**config.mk**
```make
export PLATFORM = ihp-sg13g2
export DESIGN_NAME = issue_scoreboard
export DESIGN_NICKNAME = d
export VERILOG_FILES = /design/src/rtl/issue_scoreboard.sv
export SDC_FILE = /design/constraint.sdc
export NUM_CORES = 1
export LEC_CHECK = 0
export ABC_AREA = 1
export BUFFER_PORTS_ARGS = -buffer_cell sg13g2_buf_2
export CORE_ASPECT_RATIO = 1.5
export CORE_MARGIN = 25
export CORE_UTILIZATION = 62
export CTS_CLUSTER_DIAMETER = 100
export CTS_CLUSTER_SIZE = 5
export DETAILED_ROUTE_END_ITERATION = 16
export GPL_TIMING_DRIVEN = 0
export HOLD_SLACK_MARGIN = 0.05
export MAX_ROUTING_LAYER = Metal4
export PLACE_DENSITY = 0.88
export SLEW_MARGIN = 30
export SYNTH_ARGS = -nofsm -noshare
export SYNTH_HDL_FRONTEND = slang
export SYNTH_SLANG_ARGS = --single-unit
```
**constraint.sdc**
```tcl
create_clock -name clk -period 4.2 [get_ports clk]
set_input_delay 0.21 -clock clk [delete_from_list [all_inputs] [get_ports clk]]
set_output_delay 0.21 -clock clk [all_outputs]
set_load 0.02 [all_outputs]
```
**src/rtl/issue_scoreboard.sv**
```systemverilog
// rtl/issue_scoreboard.sv - issue-stage RAW/WAW/structural hazard scoreboard
// Per-register countdown counters track pending writes; a long-unit counter guards the non-pipelined unit.
package issue_scoreboard_pkg;
   typedef enum logic [2:0] {
      OP_NOP = 3'd0,
      OP_ADD = 3'd1,
      OP_SUB = 3'd2,
      OP_AND = 3'd3,
      OP_OR  = 3'd4,
      OP_XOR = 3'd5,
      OP_MUL = 3'd6,
      OP_DIV = 3'd7
   } op_t;
endpackage

module issue_scoreboard
   import issue_scoreboard_pkg::*;
#(
   parameter int NREGS       = 16,
   parameter int ALU_LAT     = 1,
   parameter int LONG_LAT    = 4,
   parameter int R0_ZERO     = 1,
   parameter int STALL_CNT_W = 32
) (
   input  logic                   clk,
   input  logic                   rst,
   input  logic                   flush,
   input  op_t                    iss_alu_op,
   input  logic                   iss_long,
   input  logic                   iss_we,
   input  logic [3:0]             iss_rd_addr,
   input  logic [3:0]             iss_rs1_addr,
   input  logic [3:0]             iss_rs2_addr,
   input  logic                   iss_use_imm,
   output logic                   issue_fire,
   output logic                   issue_stall,
   output logic [NREGS-1:0]       busy_vec,
   output logic [STALL_CNT_W-1:0] stall_cycles
);
   localparam int CW = (LONG_LAT > 1) ? $clog2(LONG_LAT) : 1;
   localparam logic [CW-1:0] LONG_LD = CW'(LONG_LAT - 1);
   localparam logic [CW-1:0] ALU_LD  = CW'(ALU_LAT - 1);

   logic [CW-1:0]          r_cnt [NREGS];
   logic [CW-1:0]          r_long_cnt;
   logic [STALL_CNT_W-1:0] r_stall_cycles;

   logic [NREGS-1:0] w_hazard_busy;
   logic [CW-1:0]    w_lat;
   logic             w_valid;
   logic             w_raw;
   logic             w_waw;
   logic             w_struct;
   logic             w_rd_valid;
   logic             w_fire;
   logic             w_stall;

   // r0 is excluded from hazard detection but still reported by busy_vec (it is never loaded anyway).
   always_comb begin
      w_hazard_busy = '0;
      busy_vec      = '0;
      for (int r = 0; r < NREGS; r++) begin
         busy_vec[r]      = (r_cnt[r] != '0);
         w_hazard_busy[r] = (r_cnt[r] != '0) && !((R0_ZERO != 0) && (r == 0));
      end
   end

   always_comb begin
      w_lat      = iss_long ? LONG_LD : ALU_LD;
      w_valid    = (iss_alu_op != OP_NOP) && !flush;
      w_raw      = w_hazard_busy[iss_rs1_addr] || (!iss_use_imm && w_hazard_busy[iss_rs2_addr]);
      w_waw      = iss_we && w_hazard_busy[iss_rd_addr] && (r_cnt[iss_rd_addr] > w_lat);
      w_struct   = iss_long && (r_long_cnt != '0);
      w_rd_valid = iss_we && !((R0_ZERO != 0) && (iss_rd_addr == 4'd0));
      w_stall    = !rst && w_valid && (w_raw || w_waw || w_struct);
      w_fire     = !rst && w_valid && !(w_raw || w_waw || w_struct);
   end

   assign issue_stall  = w_stall;
   assign issue_fire   = w_fire;
   assign stall_cycles = r_stall_cycles;

   always_ff @(posedge clk) begin
      if (rst) begin
         for (int r = 0; r < NREGS; r++) r_cnt[r] <= '0;
         r_long_cnt     <= '0;
         r_stall_cycles <= '0;
      end else begin
         for (int r = 0; r < NREGS; r++) begin
            if (w_fire && w_rd_valid && (iss_rd_addr == 4'(r)))
               r_cnt[r] <= w_lat;
            else if (r_cnt[r] != '0)
               r_cnt[r] <= r_cnt[r] - 1'b1;
         end
         if (w_fire && iss_long)
            r_long_cnt <= LONG_LD;
         else if (r_long_cnt != '0)
            r_long_cnt <= r_long_cnt - 1'b1;
         if (w_stall && (r_stall_cycles != '1))
            r_stall_cycles <= r_stall_cycles + 1'b1;
      end
   end
endmodule

```
**ihp-sg13g2_excerpts/config.mk**
```make
# Excerpt of ihp-sg13g2/config.mk
# A value set with ?= is a default, which the design's own settings replace.
export DONT_USE_CELLS += \
sg13g2_lgcp_1 \
sg13g2_sighold \
sg13g2_slgcp_1 \
sg13g2_dfrbp_2
export IO_PLACER_V ?= Metal2
export IO_PLACER_H ?= Metal3
export MIN_ROUTING_LAYER    ?= Metal2
export MAX_ROUTING_LAYER    ?= Metal5
```
**ihp-sg13g2_excerpts/tech.lef**
```lef
# Excerpt of ihp-sg13g2/lef/sg13g2_tech.lef
LAYER Metal2
  TYPE ROUTING ;
  DIRECTION VERTICAL ;
  PITCH 0.48 ;
  WIDTH 0.20 ;
END Metal2
LAYER Metal3
  TYPE ROUTING ;
  DIRECTION HORIZONTAL ;
  PITCH 0.42 ;
  WIDTH 0.20 ;
END Metal3
LAYER Metal4
  TYPE ROUTING ;
  DIRECTION VERTICAL ;
  PITCH 0.48 ;
  WIDTH 0.20 ;
END Metal4
LAYER Metal5
  TYPE ROUTING ;
  DIRECTION HORIZONTAL ;
  PITCH 0.42 ;
  WIDTH 0.20 ;
END Metal5
# Excerpt of ihp-sg13g2/lef/sg13g2_stdcell.lef
SITE CoreSite
  CLASS CORE ;
  SIZE 0.48 BY 3.78 ;
END CoreSite
```
**ihp-sg13g2_excerpts/setRC.tcl**
```tcl
# Excerpt of ihp-sg13g2/setRC.tcl
# kohm/um and pF/um, for estimates until the routed wires are extracted.
set_layer_rc -layer Metal2 -resistance 2.53519E-03 -capacitance 1.69121E-04
set_layer_rc -layer Metal3 -resistance 1.54329E-03 -capacitance 1.82832E-04
set_layer_rc -layer Metal4 -resistance 6.31424E-04 -capacitance 1.66454E-04
set_layer_rc -layer Metal5 -resistance 6.84051E-04 -capacitance 8.57431E-05
set_wire_rc -signal -resistance 2.07259E-03 -capacitance 1.73072E-04
set_wire_rc -clock -resistance 2.48603E-03 -capacitance 1.44812E-04
```
**ihp-sg13g2_excerpts/cells.lib**
```liberty
/* An excerpt, not the whole library; the values are those that the flow read. It holds, for a
   selection of cell families, the type with the most instances after synthesis (run 1). Some cells
   of the worst setup path after synthesis (run 1) are included. Some of that path's arcs have their
   delay table, with only the index points near the path's slews and loads. Everything else is left
   out. */
/* ihp-sg13g2/lib/sg13g2_stdcell_typ_1p20V_25C.lib */
library (sg13g2_stdcell_typ_1p20V_25C) {
  delay_model : table_lookup;
  capacitive_load_unit (1,pf);
  leakage_power_unit : "1pW";
  time_unit : "1ns";
  voltage_unit : "1V";
  nom_temperature : 25;
  nom_voltage : 1.2;
  operating_conditions (sg13g2_stdcell_typ_1p20V_25C) {
    process : 1;
    temperature : 25;
    voltage : 1.2;
  }
  lu_table_template (TIMING_DELAY_7x7ds1) {
    variable_1 : input_net_transition;
    variable_2 : total_output_net_capacitance;
  }
  cell (sg13g2_a21oi_2) {
    area : 14.5152;
    pin (Y) {
      direction : "output";
      function : "!((A1*A2)+B1)";
      timing () {
        related_pin : "A1";
        timing_sense : negative_unate;
        timing_type : combinational;
        cell_rise (TIMING_DELAY_7x7ds1) {
          index_1 ("0.0186, 0.0966, 0.174");
          index_2 ("0.001, 0.0468, 0.078");
          values ( \
            "0.0426892, 0.17852, 0.269002", \
            "0.0672979, 0.210893, 0.301835", \
            "0.0802396, 0.238021, 0.330107" \
          );
        }
      }
    }
    pin (A1) {
      direction : "input";
      capacitance : 0.00581304;
      rise_capacitance : 0.00575811;
      fall_capacitance : 0.00586796;
    }
    pin (A2) {
      direction : "input";
      capacitance : 0.00608028;
      rise_capacitance : 0.00617136;
      fall_capacitance : 0.0059892;
    }
    pin (B1) {
      direction : "input";
      capacitance : 0.00564011;
      rise_capacitance : 0.00578165;
      fall_capacitance : 0.00549856;
    }
  }
  cell (sg13g2_buf_4) {
    area : 14.5152;
    pin (X) {
      direction : "output";
      function : "A";
      timing () {
        related_pin : "A";
        timing_sense : positive_unate;
        timing_type : combinational;
        cell_fall (TIMING_DELAY_7x7ds1) {
          index_1 ("0.0186, 0.0966");
          index_2 ("0.001, 0.0936");
          values ( \
            "0.0624446, 0.126646", \
            "0.0998451, 0.165055" \
          );
        }
      }
    }
    pin (A) {
      direction : "input";
      capacitance : 0.00370215;
      rise_capacitance : 0.0038592;
      fall_capacitance : 0.00354511;
    }
  }
  cell (sg13g2_dfrbpq_1) {
    area : 48.9888;
    cell_leakage_power : 510.516;
    pin (Q) {
      direction : "output";
      function : "IQ";
      timing () {
        related_pin : "CLK";
        timing_sense : non_unate;
        timing_type : rising_edge;
        cell_rise (TIMING_DELAY_7x7ds1) {
          index_1 ("0.0186, 0.0966");
          index_2 ("0.039, 0.0648, 0.108");
          values ( \
            "0.264872, 0.336742, 0.456284", \
            "0.303134, 0.374646, 0.494267" \
          );
        }
      }
    }
    pin (CLK) {
      direction : "input";
      capacitance : 0.00276968;
      rise_capacitance : 0.00296935;
      fall_capacitance : 0.00253673;
    }
    pin (D) {
      direction : "input";
      capacitance : 0.00141962;
      rise_capacitance : 0.00140953;
      fall_capacitance : 0.00142972;
    }
    pin (RESET_B) {
      direction : "input";
      capacitance : 0.00508666;
      rise_capacitance : 0.00509659;
      fall_capacitance : 0.00507838;
    }
    ff (IQ,IQN) {
      clear : "RESET_B'";
      clocked_on : "CLK";
      next_state : "D";
    }
  }
  cell (sg13g2_inv_1) {
    area : 5.4432;
    cell_leakage_power : 63.0032;
    pin (Y) {
      direction : "output";
      function : "!(A)";
    }
    pin (A) {
      direction : "input";
      capacitance : 0.00286745;
      rise_capacitance : 0.0029192;
      fall_capacitance : 0.00281571;
    }
  }
  cell (sg13g2_nand2_1) {
    area : 7.2576;
    cell_leakage_power : 81.2456;
    pin (Y) {
      direction : "output";
      function : "!(A*B)";
    }
    pin (A) {
      direction : "input";
      capacitance : 0.00288593;
      rise_capacitance : 0.00292764;
      fall_capacitance : 0.00284422;
    }
    pin (B) {
      direction : "input";
      capacitance : 0.00297812;
      rise_capacitance : 0.00309603;
      fall_capacitance : 0.0028602;
    }
  }
  cell (sg13g2_nand4_1) {
    area : 10.8864;
    pin (Y) {
      direction : "output";
      function : "!(A*B*C*D)";
      timing () {
        related_pin : "A";
        timing_sense : negative_unate;
        timing_type : combinational;
        cell_fall (TIMING_DELAY_7x7ds1) {
          index_1 ("0.0966, 0.174, 0.3294");
          index_2 ("0.001, 0.0234");
          values ( \
            "0.0832838, 0.269501", \
            "0.101703, 0.302745", \
            "0.128065, 0.362824" \
          );
        }
      }
    }
    pin (A) {
      direction : "input";
      capacitance : 0.00287103;
      rise_capacitance : 0.00290247;
      fall_capacitance : 0.00283958;
    }
    pin (B) {
      direction : "input";
      capacitance : 0.00301034;
      rise_capacitance : 0.00310698;
      fall_capacitance : 0.00291369;
    }
    pin (C) {
      direction : "input";
      capacitance : 0.00302907;
      rise_capacitance : 0.00313842;
      fall_capacitance : 0.00291972;
    }
    pin (D) {
      direction : "input";
      capacitance : 0.00299934;
      rise_capacitance : 0.00312127;
      fall_capacitance : 0.00287742;
    }
  }
  cell (sg13g2_nor2_1) {
    area : 7.2576;
    cell_leakage_power : 82.9235;
    pin (Y) {
      direction : "output";
      function : "!(A+B)";
    }
    pin (A) {
      direction : "input";
      capacitance : 0.00304068;
      rise_capacitance : 0.00301218;
      fall_capacitance : 0.00306918;
    }
    pin (B) {
      direction : "input";
      capacitance : 0.00291906;
      rise_capacitance : 0.00299277;
      fall_capacitance : 0.00284534;
    }
  }
}
```
# After elaboration in Yosys (flattened, before gate mapping)

Memories as Yosys holds them, arrays and structs flattened.
Cells that the tools add are included.

Register bits after elaboration: 34
Bits in writable memories: 32
Input port bits: 21
Output and inout port bits: 50
Logic and storage cells: 284
Memories kept: 1

Memory list:

| memory | words | bits a word | rd ports | clocked after memory_dff | write ports | line | RTL |
|---|---|---|---|---|---|---|---|
| r_cnt  | 16    | 2           | 17       | 0                        | 16          | 44   | `logic [CW-1:0] r_cnt [NREGS];` |

$add $sub $neg: 18
Order comparisons: 4
Eq/ne operators: 16
Mux-type cells: 155
Bitwise gates (word level): 32
Reduce and logical (&&, ||, !) cells: 56

Operators by type and width:

| kind                                                | count |
|---|---|
| two-way mux 1 bit                                   | 117 |
| two-way mux 2 bit                                   | 35 |
| nonzero test 2 bit                                  | 18 |
| subtractor 2 x 1 -> 2 bit, second input constant    | 17 |
| adder 32 x 1 -> 32 bit, second input constant       | 1 |
| equality test 4 bit, second input constant          | 8 |
| inequality test 32 bit, second input constant       | 1 |
| bitwise OR 1 bit                                    | 32 |
| logical AND 1 bit                                   | 28 |
| equality test 4 x 3 -> 1 bit, second input constant | 4 |
| < comparator 4 x 5 -> 1 bit, second input constant  | 3 |
| binary-select mux 1 bit (select 4 bit)              | 3 |
| equality test 4 x 2 -> 1 bit, second input constant | 2 |
| logical NOT 1 bit                                   | 5 |
| equality test 4 x 1 -> 1 bit, second input constant | 1 |
| logical NOT 4 bit                                   | 1 |
| logical OR 1 bit                                    | 3 |
| nonzero test 3 bit                                  | 1 |
| > comparator 2 bit                                  | 1 |

# Longest topological paths before layout

Gate-level depths: netlist (run 1).
An unclocked memory read counts as a cell.

Word-level depth: 17
Depth in mapped cells: 20
Depth with buffers taken out: 19

# Least setup slack after synthesis (run 1)

Ideal clock, no wire load.

Path kind: reg-to-reg
Start: register r_stall_cycles[0] (netlist: stall_cycles[0])
End: register r_stall_cycles[0] (netlist: stall_cycles[0])
Library setup time: 0.127 ns
Arrival: 1.853 ns
Data required time: 4.073 ns
Path slack: 2.220 ns
Cell stages (with the launch flop): 15
Buffers on the path: 2
Clock period less this slack: 1.980 ns
Path through: dfrbpq_1 -> nand3_1 -> nor3_2 -> nand4_1 -> nor3_2 -> nand3_1 -> nor3_2 -> nand3_1 -> nor3_2 -> nand3_1 -> buf_4 -> nand2_2 -> buf_8 -> nand2_2 -> a21oi_2

Longest elaborated chain between the ends: 2
Elaborated cells on any way between the ends: 3
Classes of those cells: add/sub: 1; eq/ne: 1; reduce/logical: 1

Ends and longest elaborated chain:

| element                                                        | line | RTL |
|---|---|---|
| start: declaration                                             | 46   | `logic [STALL_CNT_W-1:0] r_stall_cycles;` |
| start signal: assignment                                       | 100  | `r_stall_cycles <= r_stall_cycles + 1'b1;` |
| branches (longest 2 deep; another with adder 32 x 1 -> 32 bit) | n/a  |  |

Parallel ways; which one is timed is not known.
A chain may end at the register's enable or synchronous reset.

# Worst setup path after layout (run 1)

Start: register r_stall_cycles[0] (netlist: stall_cycles[0])
End: register r_stall_cycles[9] (netlist: stall_cycles[9])

The elaborated chain is that of the path after synthesis.

# Cells and area after synthesis (run 1), for the excerpt's cell types

Cells by type:

| cell                          | count | area (um2) |
|---|---|---|
| nand2_1                       | 86    | 624.2 |
| inv_1                         | 82    | 446.3 |
| dfrbpq_1                      | 66    | 3233.3 |
| nor2_1                        | 55    | 399.2 |
| nand4_1                       | 25    | 272.2 |
| a21oi_2                       | 7     | 101.6 |
| buf_4                         | 3     | 43.5 |
| types not in the excerpt (21) | 239   | 2334.9 |
| all cells                     | 563   | 7455.1 |

# Slew, load and delay along the worst setup path after synthesis (run 1)

Ideal clock, no wire load.

Path kind: reg-to-reg
Clock arrival at the launching flip-flop: 0.0000 ns

Arcs:

| cell     | pins   | edges      | slew at the input (ns) | fanout | load capacitance (pF) | cell delay (ns) |
|---|---|---|---|---|---|---|
| dfrbpq_1 | CLK->Q | rise->rise | 0.0000                 | 6      | 0.0405                | 0.2600 |
| nand3_1  | A->Y   | rise->fall | 0.1717                 | 3      | 0.0135                | 0.1779 |
| nor3_2   | C->Y   | fall->rise | 0.1527                 | 4      | 0.0142                | 0.1445 |
| nand4_1  | A->Y   | rise->fall | 0.1402                 | 4      | 0.0141                | 0.2077 |
| nor3_2   | C->Y   | fall->rise | 0.1986                 | 4      | 0.0135                | 0.1512 |
| nand3_1  | A->Y   | rise->fall | 0.1426                 | 4      | 0.0136                | 0.1683 |
| nor3_2   | C->Y   | fall->rise | 0.1486                 | 4      | 0.0118                | 0.1321 |
| nand3_1  | A->Y   | rise->fall | 0.1264                 | 1      | 0.0054                | 0.1061 |
| nor3_2   | C->Y   | fall->rise | 0.0858                 | 1      | 0.0029                | 0.0752 |
| nand3_1  | A->Y   | rise->fall | 0.0659                 | 1      | 0.0036                | 0.0757 |
| buf_4    | A->X   | fall->fall | 0.0664                 | 6      | 0.0316                | 0.1068 |
| nand2_2  | A->Y   | fall->rise | 0.0399                 | 5      | 0.0204                | 0.0564 |
| buf_8    | A->X   | rise->rise | 0.0574                 | 10     | 0.0488                | 0.0935 |
| nand2_2  | A->Y   | rise->fall | 0.0390                 | 1      | 0.0059                | 0.0445 |
| a21oi_2  | A1->Y  | fall->rise | 0.0473                 | 1      | 0.0014                | 0.0530 |

Arrival: 1.8528 ns
Data required time: 4.0730 ns
Path slack: 2.2201 ns

==> results of run 1 <==
-- repair_timing --
item                                    CTS  global route
endpoints found under the setup margin    0             0
hold buffers                              1             0
hold endpoints to repair                  1             0
-- worst min path at each step --
stage | end | slack (ns)
6_report | r_cnt[4][0] | 0.15
5_1_grt | r_cnt[14][0] | 0.14
4_1_cts | r_cnt[4][0] | 0.14
3_5_place_dp | r_cnt[0][0] | 0.26
3_3_place_gp | r_cnt[0][0] | 0.25
2_1_floorplan | r_cnt[0][0] | 0.23
-- Yosys cell counts, types with 9 or more instances --
| master | n | share of area (%) |
|---|---|---|
| nor2_1 | 55 | 5.4 |
| dfrbpq_1 | 66 | 43 |
| inv_1 | 82 | 6.0 |
| nand4_1 | 25 | 3.7 |
| nand3_1 | 65 | 7.9 |
| nor2b_1 | 10 | 1.2 |
| o21ai_1 | 28 | 3.4 |
| nor3_1 | 12 | 1.5 |
| a21oi_1 | 50 | 6.1 |
| nand2_1 | 86 | 8.4 |
| buf_1 | 17 | 1.7 |
| xnor2_1 | 9 | 1.8 |
-- cells by family after synthesis --
| group | after synthesis | synth area share [%] |
|---|---|---|
| other | 1 | 0.09735 |
| AND/OR/NAND/NOR | 282 | 32.30 |
| flip-flops | 66 | 43.37 |
| buffers and inverters | 105 | 9.175 |
| AO/OA/AOI/OAI | 97 | 12.73 |
| XOR/XNOR | 12 | 2.336 |
-- power breakdown --
part / switching, mW / total, mW / internal (mW)
clock: 0.188 / 0.485 / 0.297
sequential: 0.00667 / 0.870 / 0.864
combinational: 0.0658 / 0.0980 / 0.0322
-- metrics by stage --
| stage | total power [mW] | util, % |
|---|---|---|
| 6_report | 1.454 | 77.75 |
| 2_1_floorplan | 0.9395 | - |
| 3_5_place_dp | 0.9738 | 73.62 |
| 3_3_place_gp | 0.9661 | 72.57 |
| 4_1_cts | 1.456 | 77.75 |
| 5_1_grt | 1.501 | 77.75 |
-- final cells by class --
| class | instances | area, µm² |
|---|---|---|
| clock buffers | 17 | 391.9 |
| multi-input cells | 391 | 3531 |
| repair buffers | 84 | 738.5 |
| tie cells | 66 | 479.0 |
| inverters | 82 | 446.3 |
| flip-flops and latches | 66 | 3233 |
| fillers | 532 | 2615 |
| plain buffers | 23 | 237.7 |
| clock inverters | 14 | 76.20 |
-- critical path: cells and delay by family (launching register included) --
kind	cells	cell delay (ns)
AOI/OAI and AO/OA	1	0.06
DFF	1	0.24
buffers and inverters	3	0.42
and+or+nand+nor	11	1.87
-- sequential cells by signal, summed over array words and instances (netlist names) --
name,flops
r_cnt,32
r_long_cnt,2
stall_cycles,32
-- per-layer routing --
metal | global-route usage, % | wire length, µm
Metal5 | - | 0
Metal4 | 0.4466 | 1925
Metal3 | 11.66 | 6201
Metal2 | 27.49 | 9173
==> impl_metrics.json, run 1 <==
{
  "vias": 4493,
  "numCtsBuffers": 17,
  "clkLatencyLatePin_ns": 0.33,
  "placement.cell_area_um2": 8649,
  "reg2reg_slack_ns": 1.47,
  "die_area_um2": 25720,
  "dp_hpwl_um": 13980,
  "syn-mean-instance-area_um2": 13.24,
  "crit_path_start_kind": "flop",
  "cts.clk_slew.worst_paths_ns": 0.03,
  "crit_start": "stall_cycles[0]",
  "syn_area_um2": 7455,
  "ys_ff_latch": 66,
  "worst_slew_pin_slew_ns": 0.3188,
  "drive_above_1_share_pct": 14.94,
  "avgRoutedWirePerCell_um": 23.28,
  "seq_area_frac_synth_pct": 43.37,
  "cap_violations": 0,
  "slowest_stage": "nand4_1",
  "peakVddDrop_v": 0.004130,
  "globalRoute.totalOverflow": 0,
  "drt-total-wl_um": 17300,
  "grt.total_usage_pct": 13.06,
  "worst_r2r_endpoint": "stall_cycles[9]",
  "die_x_um": 139.5,
  "critPathMaxStageDelay_ns": 0.29,
  "layout_common_cells": "96 x inv_1, 86 x nand2_1, 66 x buf_2, 66 x dfrbpq_1, 66 x tiehi",
  "path_max_fanout": 8,
  "rows": 35,
  "end_kind": "flop",
  "clk_path_buf_depth": 2,
  "cts_tree": "done",
  "hold_class": "input pin to flop",
  "status": "finished, violations left",
  "crit_type": "flop to flop",
  "drtIter0Drc": 356,
  "worstPathArrival_ns": 2.94,
  "final-hold-violation-count": 0,
  "grt_max_degree": 17,
  "drv_slew": 0,
  "dp.cells": 711,
  "core-area_um2": 11750,
  "clock_skew_ns": 0.003293,
  "htreeDepth": 4,
  "drv_fanout": 1,
  "portBuffers": 66,
  "cellPowerDensity_nw_per_um2": 159.2,
  "fin_area_um2": 9134,
  "period_share_pct": 65.01,
  "synth_cell_types": 28,
  "ant_nets": 0,
  "insertedDiodeCount": 0,
  "root_buffer": "buf_4",
  "start_util_pct": 63.46,
  "nWellTaps": 0,
  "ys_warn_count": 1,
  "relSlewSlack_pct": 87.29,
  "die_height_um": 184.3,
  "grt_first_pass_wirelength_um": 27090,
  "antenna_found_initial": 0,
  "r2r_cells": 15,
  "hold_ws_ns": 0.1526,
  "tns_ns": 0,
  "dp_slack_ns": 1.531,
  "rsz0062_at_grt": "false",
  "syn_to_final_growth_pct": 22.51,
  "drc": 0,
  "num_io_pins": 71,
  "cts_setup_buffers": 0,
  "timing.fmax_mhz": 366.2,
  "min_period_ns": 2.730,
  "firstDrtPassIters": 4,
  "finalSetupViolations": 0,
  "required_ns": 4.41,
  "mostFrequentLayoutCell": "inv_1",
  "synthFlopType": "dfrbpq_1",
  "gp_congestion": 0.6525,
  "hp-start": "iss_rd_addr[3]",
  "grt_pass1_vias": 4097,
  "min_path_cells": 4,
  "setup_slack_ns": 1.470,
  "drt-vias-per-instance": 6.047,
  "cellLeakagePower_nw": 209.9,
  "cts.sinks": 66,
  "path_cells": "nand3_1, nor3_2, nand4_1, nor3_2, nand3_1, nor3_2, nand3_1, nor3_2, nand3_1, buf_4, nand2_2, buf_8, buf_1, nand2_2, a21oi_2",
  "rr_startpoint": "stall_cycles[0]",
  "instances_no_fill": 743,
  "synth_cells": 563,
  "violations": "max-fanout violations",
  "post_cts_resized": 0,
  "fin_nets": 752,
  "crit_end": "stall_cycles[9]"
}
Note: power is estimated with default switching activity, not from simulation.
==> run 2, diff against run 1 <==
Settings changed: CORE_UTILIZATION 62 to 58, PLACE_DENSITY 0.88 to 0.83.
Clock period 4.2 ns to 2.6 ns, I/O delays scaled along.
==> run 2 against run 1 <==
  * The run still ends with max-fanout violations unresolved
  * Critical path depth up 1
  * Clock power is 59% higher
  * Highest routed layer unchanged
  * Die area is 4.7% higher
  * Count of clock-buffer cells in the layout is the same
  * Register-to-register slack got worse by 1.2 ns
  * Global-route usage is 0.99 points lower
  * Core utilization decreased by 4.0 points
  * Power grew 60%
  * Largest cell class unchanged
  * Via count down 2.5%
  * First-iteration DRC count is 8.1% higher
==> impl_metrics.json, run 2 (same netlist as run 1, synthesis figures left out) <==
{
  "portBuffers": 66,
  "metal2_length_um": 8984,
  "final-hold-violation-count": 0,
  "wl_metal3_um": 6294,
  "num_io_pins": 71,
  "drc": 0,
  "nWellTaps": 0,
  "wl_metal4_um": 1360,
  "grt_first_pass_wirelength_um": 26140,
  "syn_to_final_growth_pct": 23.34,
  "die_height_um": 188.9,
  "cap_violations": 0,
  "htreeDepth": 4,
  "firstDrtPassIters": 5,
  "worst_r2r_endpoint": "stall_cycles[25]",
  "cellPowerDensity_nw_per_um2": 253.7,
  "globalRoute.totalOverflow": 0,
  "avgRoutedWirePerCell_um": 22.16,
  "end_kind": "flop",
  "min_path_cells": 3,
  "dp.cells": 711,
  "insertedDiodeCount": 0,
  "status": "finished, violations left",
  "path_max_fanout": 8,
  "crit_path_start_kind": "flop",
  "dp_hpwl_um": 13580,
  "vias": 4380,
  "die_area_um2": 26930,
  "root_buffer": "buf_4",
  "rsz0062_at_grt": "false",
  "setup_slack_ns": 0.2215,
  "rows": 36,
  "cellLeakagePower_nw": 248.1,
  "core-area_um2": 12480,
  "hp-start": "iss_long",
  "layout_common_cells": "96 x inv_1, 86 x nand2_1, 68 x buf_2",
  "clk_path_buf_depth": 2,
  "clock_skew_ns": 0.004583,
  "instances_no_fill": 751,
  "reg2reg_slack_ns": 0.22,
  "cts_tree": "done",
  "required_ns": 2.80,
  "ant_nets": 0,
  "min_to": "r_cnt[14][0]",
  "grt_max_degree": 17,
  "min_period_ns": 2.378,
  "period_share_pct": 91.48,
  "relSlewSlack_pct": 88.15,
  "worst_slew_pin_slew_ns": 0.2970,
  "worstPathArrival_ns": 2.58,
  "finalSetupViolations": 0,
  "tns_ns": 0,
  "peakVddDrop_v": 0.006066,
  "violations": "max-fanout violations",
  "crit_type": "flop to flop",
  "dp_slack_ns": -0.02963,
  "rr_startpoint": "stall_cycles[0]",
  "drv_slew": 0,
  "antenna_found_initial": 0,
  "die_x_um": 142.6,
  "start_util_pct": 59.76,
  "hold_class": "input pin to flop",
  "drt-total-wl_um": 16640,
  "drv_fanout": 1,
  "r2r_cells": 16,
  "finalPower_mw": 2.333,
  "grt_pass1_vias": 4059,
  "drive_above_1_share_pct": 15.05,
  "cts.clk_slew.worst_paths_ns": 0.03,
  "fin_nets": 760,
  "cts.sinks": 66,
  "gp_congestion": 0.6397,
  "mostFrequentLayoutCell": "inv_1",
  "numCtsBuffers": 17,
  "timing.fmax_mhz": 420.4,
  "drt-vias-per-instance": 5.832,
  "clkLatencyLatePin_ns": 0.33,
  "grt.total_usage_pct": 12.07,
  "fill_cells": 601,
  "drtIter0Drc": 385
}
## run 2: through the flow
step                      util (%)  hold WS, ns  cell area (µm²)
final                        73.71      0.08061             9195
after global routing         73.71      0.07332             9195
after CTS                    73.34      0.06592             9150
after detailed placement     69.33       0.2615             8649
after global placement       68.34       0.2445             8526
after floorplan                  -       0.2348             7927
## run 2: worst max-delay path, cell delays in order (launching register included)
cell,delay [ns]
dfrbpq_1,0.25
nand3_1,0.17
nor3_2,0.16
nand4_1,0.14
buf_2,0.12
nor3_2,0.14
nand3_1,0.21
nor3_2,0.17
nand3_1,0.13
nor3_2,0.09
nand3_1,0.09
buf_4,0.12
nand2_2,0.08
buf_8,0.10
buf_2,0.15
nand2_2,0.07
a21oi_2,0.06
## run 2: how the worst max path moves through the flow
stage                                from                to  slack (ns)  cells after the start
after floorplan           stall_cycles[0]   stall_cycles[0]        0.62                     14
after global placement    stall_cycles[0]  stall_cycles[25]        0.32                     14
after detailed placement  stall_cycles[0]   stall_cycles[6]       -0.03                     15
after CTS                 stall_cycles[0]  stall_cycles[25]        0.06                     16
after global routing      stall_cycles[0]  stall_cycles[25]        0.02                     16
final                     stall_cycles[0]  stall_cycles[25]        0.22                     16
## run 2: what timing repair did
item                       in CTS  in global routing
gates resized for setup         0                  1
setup endpoints to repair       8                 24
pin swaps                       1                  3
setup buffers                   2                  6
hold buffers                    1                  0
cloned                          0                  0
hold endpoints to repair        1                  0
## run 2: area by class of cell
type | count | area (µm²) | share of cell area [%]
inverters | 82 | 446.3 | 4.854
clock buffers | 17 | 391.9 | 4.262
clock inverters | 14 | 76.20 | 0.8287
tie cells | 66 | 479.0 | 5.209
plain buffers | 23 | 237.7 | 2.585
flip-flops and latches | 66 | 3233 | 35.16
repair buffers | 92 | 800.2 | 8.702
multi-input cells | 391 | 3531 | 38.40
## run 2: metal layers
metal	share of wire (%)	vias up	global-route usage [%]
Metal5	0	-	-
Metal1	-	2202	-
Metal3	38	240	11.32
Metal4	8.2	0	0.1526
Metal2	54	1938	24.94
## run 2: report_power, final
group	total, mW	internal (mW)	switching, mW
sequential	1.41	1.40	0.0112
combinational	0.156	0.0522	0.103
clock	0.770	0.479	0.291
==> run 3, diff against run 2 <==
Settings changed: CORE_UTILIZATION 58 to 35, CTS_CLUSTER_SIZE 5 to 6, PLACE_DENSITY 0.83 to not set.
==> run 3 against run 2 <==
  * The flow still finishes with violations (max-fanout violations)
  * Largest cell class unchanged
  * Cell area rose by 3.7%
  * Die area rose by 44%
  * Non-clock buffer count fell by 2
  * Global-route usage fell by 3.3 points
==> impl_metrics.json, run 3 (same netlist as run 1, synthesis figures left out) <==
{
  "syn_to_final_growth_pct": 27.94,
  "layout_common_cells": "96 x inv_1, 86 x nand2_1, 68 x buf_2",
  "root_buffer": "buf_8",
  "mostFrequentLayoutCell": "inv_1",
  "cts_tree": "done",
  "grt_max_degree": 17,
  "clk_path_buf_depth": 2,
  "rsz0062_at_grt": "false",
  "cts.clk_slew.worst_paths_ns": 0.03,
  "num_io_pins": 71,
  "drv_slew": 0,
  "slowest_stage": "dfrbpq_1",
  "drtIter0Drc": 228,
  "grt_pass1_vias": 4049,
  "violations": "max-fanout violations",
  "power_switching_share_pct": 17.18,
  "min_period_ns": 2.401,
  "crit_path_start_kind": "flop",
  "clock_skew_ns": 0.007183,
  "die_x_um": 169.2,
  "p_int_mw": 2.385,
  "firstDrtPassIters": 4,
  "globalRoute.totalOverflow": 0,
  "die_area_um2": 38700,
  "antenna_found_initial": 0,
  "required_ns": 2.77,
  "gp_congestion": 0.6497,
  "cts.sinks": 66,
  "combinationalPowerShare_pct": 5.4,
  "crit_type": "flop to flop",
  "seq_power_share_pct": 48.9,
  "critPathMaxStageDelay_ns": 0.25,
  "clkLatencyLatePin_ns": 0.30,
  "cp_top_family": "simple AND/OR/NAND/NOR gates",
  "grt.total_usage_pct": 8.724,
  "timing.fmax_mhz": 416.5,
  "ant_nets": 0,
  "avgRoutedWirePerCell_um": 23.73,
  "cellLeakagePower_nw": 729.7,
  "finalSetupViolations": 0,
  "final_util_pct": 46.27,
  "multi_input_area_um2": 3531,
  "worstPathArrival_ns": 2.57,
  "fill_cells": 1292,
  "portBuffers": 66,
  "die_height_um": 228.8,
  "hold_class": "input pin to flop",
  "htreeDepth": 4,
  "tns_ns": 0,
  "grt_first_pass_wirelength_um": 27090,
  "numCtsBuffers": 17,
  "relSlewSlack_pct": 87.98,
  "drt-vias-per-instance": 5.760,
  "peakVddDrop_v": 0.01262,
  "period_share_pct": 92.34,
  "core-area_um2": 20620,
  "rows": 46,
  "path_cells": "nand3_1, buf_2, nor3_2, nand4_1, nor3_2, nand3_1, nor3_2, nand3_1, nor3_2, nand3_1, buf_4, nand2_2, buf_8, buf_2, nand2_2, a21oi_2",
  "fin_nets": 758,
  "drv_fanout": 1,
  "p_clk_share_pct": 45.7,
  "path_max_fanout": 8,
  "worst-path-buf-inv": 4,
  "end_kind": "flop",
  "status": "finished, violations left",
  "vias": 4314,
  "cap_violations": 0,
  "nWellTaps": 0,
  "netSwitchingPower_mw": 0.4948,
  "start_util_pct": 36.16,
  "ff_latch_area_um2": 3233,
  "drt-total-wl_um": 17780,
  "dp_hpwl_um": 14450,
  "insertedDiodeCount": 0,
  "drc": 0,
  "drive_above_1_share_pct": 15.09,
  "worst_slew_pin_slew_ns": 0.3013,
  "final-hold-violation-count": 0,
  "cellPowerDensity_nw_per_um2": 302.0
}
-- run 3: cell count changes in the layout (fill, tap and decap cells not counted), sizes merged --
| cell | delta |
|---|---|
| buf | -2 |
-- run 3: area by class of cell --
cell class | instances | share of cell area, %
Multi-Input combinational cell | 391 | 37.02
Sequential cell | 66 | 33.90
Timing Repair Buffer | 90 | 8.237
Clock buffer | 17 | 7.856
Tie cell | 66 | 5.022
Inverter | 82 | 4.679
Buffer | 23 | 2.492
Clock inverter | 14 | 0.7989
-- run 3: final timing paths --
check | slack, ns | startpoint | cells after the start | to
max | 0.20 | stall_cycles[0] | 16 | stall_cycles[2]
min | 0.09 | iss_long | 3 | r_cnt[15][0]
max reg2reg | 0.20 | stall_cycles[0] | 16 | stall_cycles[2]
min reg2reg | 0.25 | r_cnt[0][0] | 1 | r_cnt[0][0]
-- run 3: worst register-to-register path, stage by stage, from the launching register on --
cell and delay (ns):
dfrbpq_1 0.25, nand3_1 0.10, buf_2 0.11, nor3_2 0.15, nand4_1 0.20, nor3_2 0.20
nand3_1 0.18, nor3_2 0.17, nand3_1 0.13, nor3_2 0.10, nand3_1 0.09, buf_4 0.12
nand2_2 0.08, buf_8 0.10, buf_2 0.15, nand2_2 0.09, a21oi_2 0.07
-- run 3: per-layer routing --
layer	GRT usage [%]	wire, µm	vias up
Metal1	-	-	2210
Metal2	16.75	9391	1948
Metal3	9.247	7452	156
Metal4	0.02334	933	0
Metal5	-	0	-
-- run 3: metrics by stage --
step | cells | hold slack [ns] | setup WS (ns) | cell area (µm²) | total power [mW]
after floorplan | 628 | 0.2348 | 0.6201 | 7927 | 1.518
after global placement | 694 | 0.2440 | 0.2091 | 8526 | 1.564
after detailed placement | 711 | 0.2475 | -0.09127 | 8649 | 1.572
after CTS | 745 | 0.07698 | 0.09564 | 9507 | 2.905
after global routing | 749 | 0.09121 | 0.01399 | 9538 | 2.972
final | 749 | 0.08716 | 0.1993 | 9538 | 2.881
-- run 3: power groups by stage --
| stage | Sequential (mW) | Clock [mW] | Combinational (mW) |
|---|---|---|---|
| floorplan | 1.42 | 0 | 0.0954 |
| global placement | 1.42 | 0 | 0.144 |
| detailed placement | 1.42 | 0 | 0.152 |
| CTS | 1.41 | 1.34 | 0.154 |
| global route | 1.41 | 1.39 | 0.173 |
| finish | 1.41 | 1.32 | 0.156 |
-- run 3: timing repair --
action	in CTS	in global routing
setup buffers	2	4
pin swaps	4	3
endpoints found under the setup margin	12	26
resized for setup	1	0
hold buffers	1	0
endpoints found under the hold margin	1	0
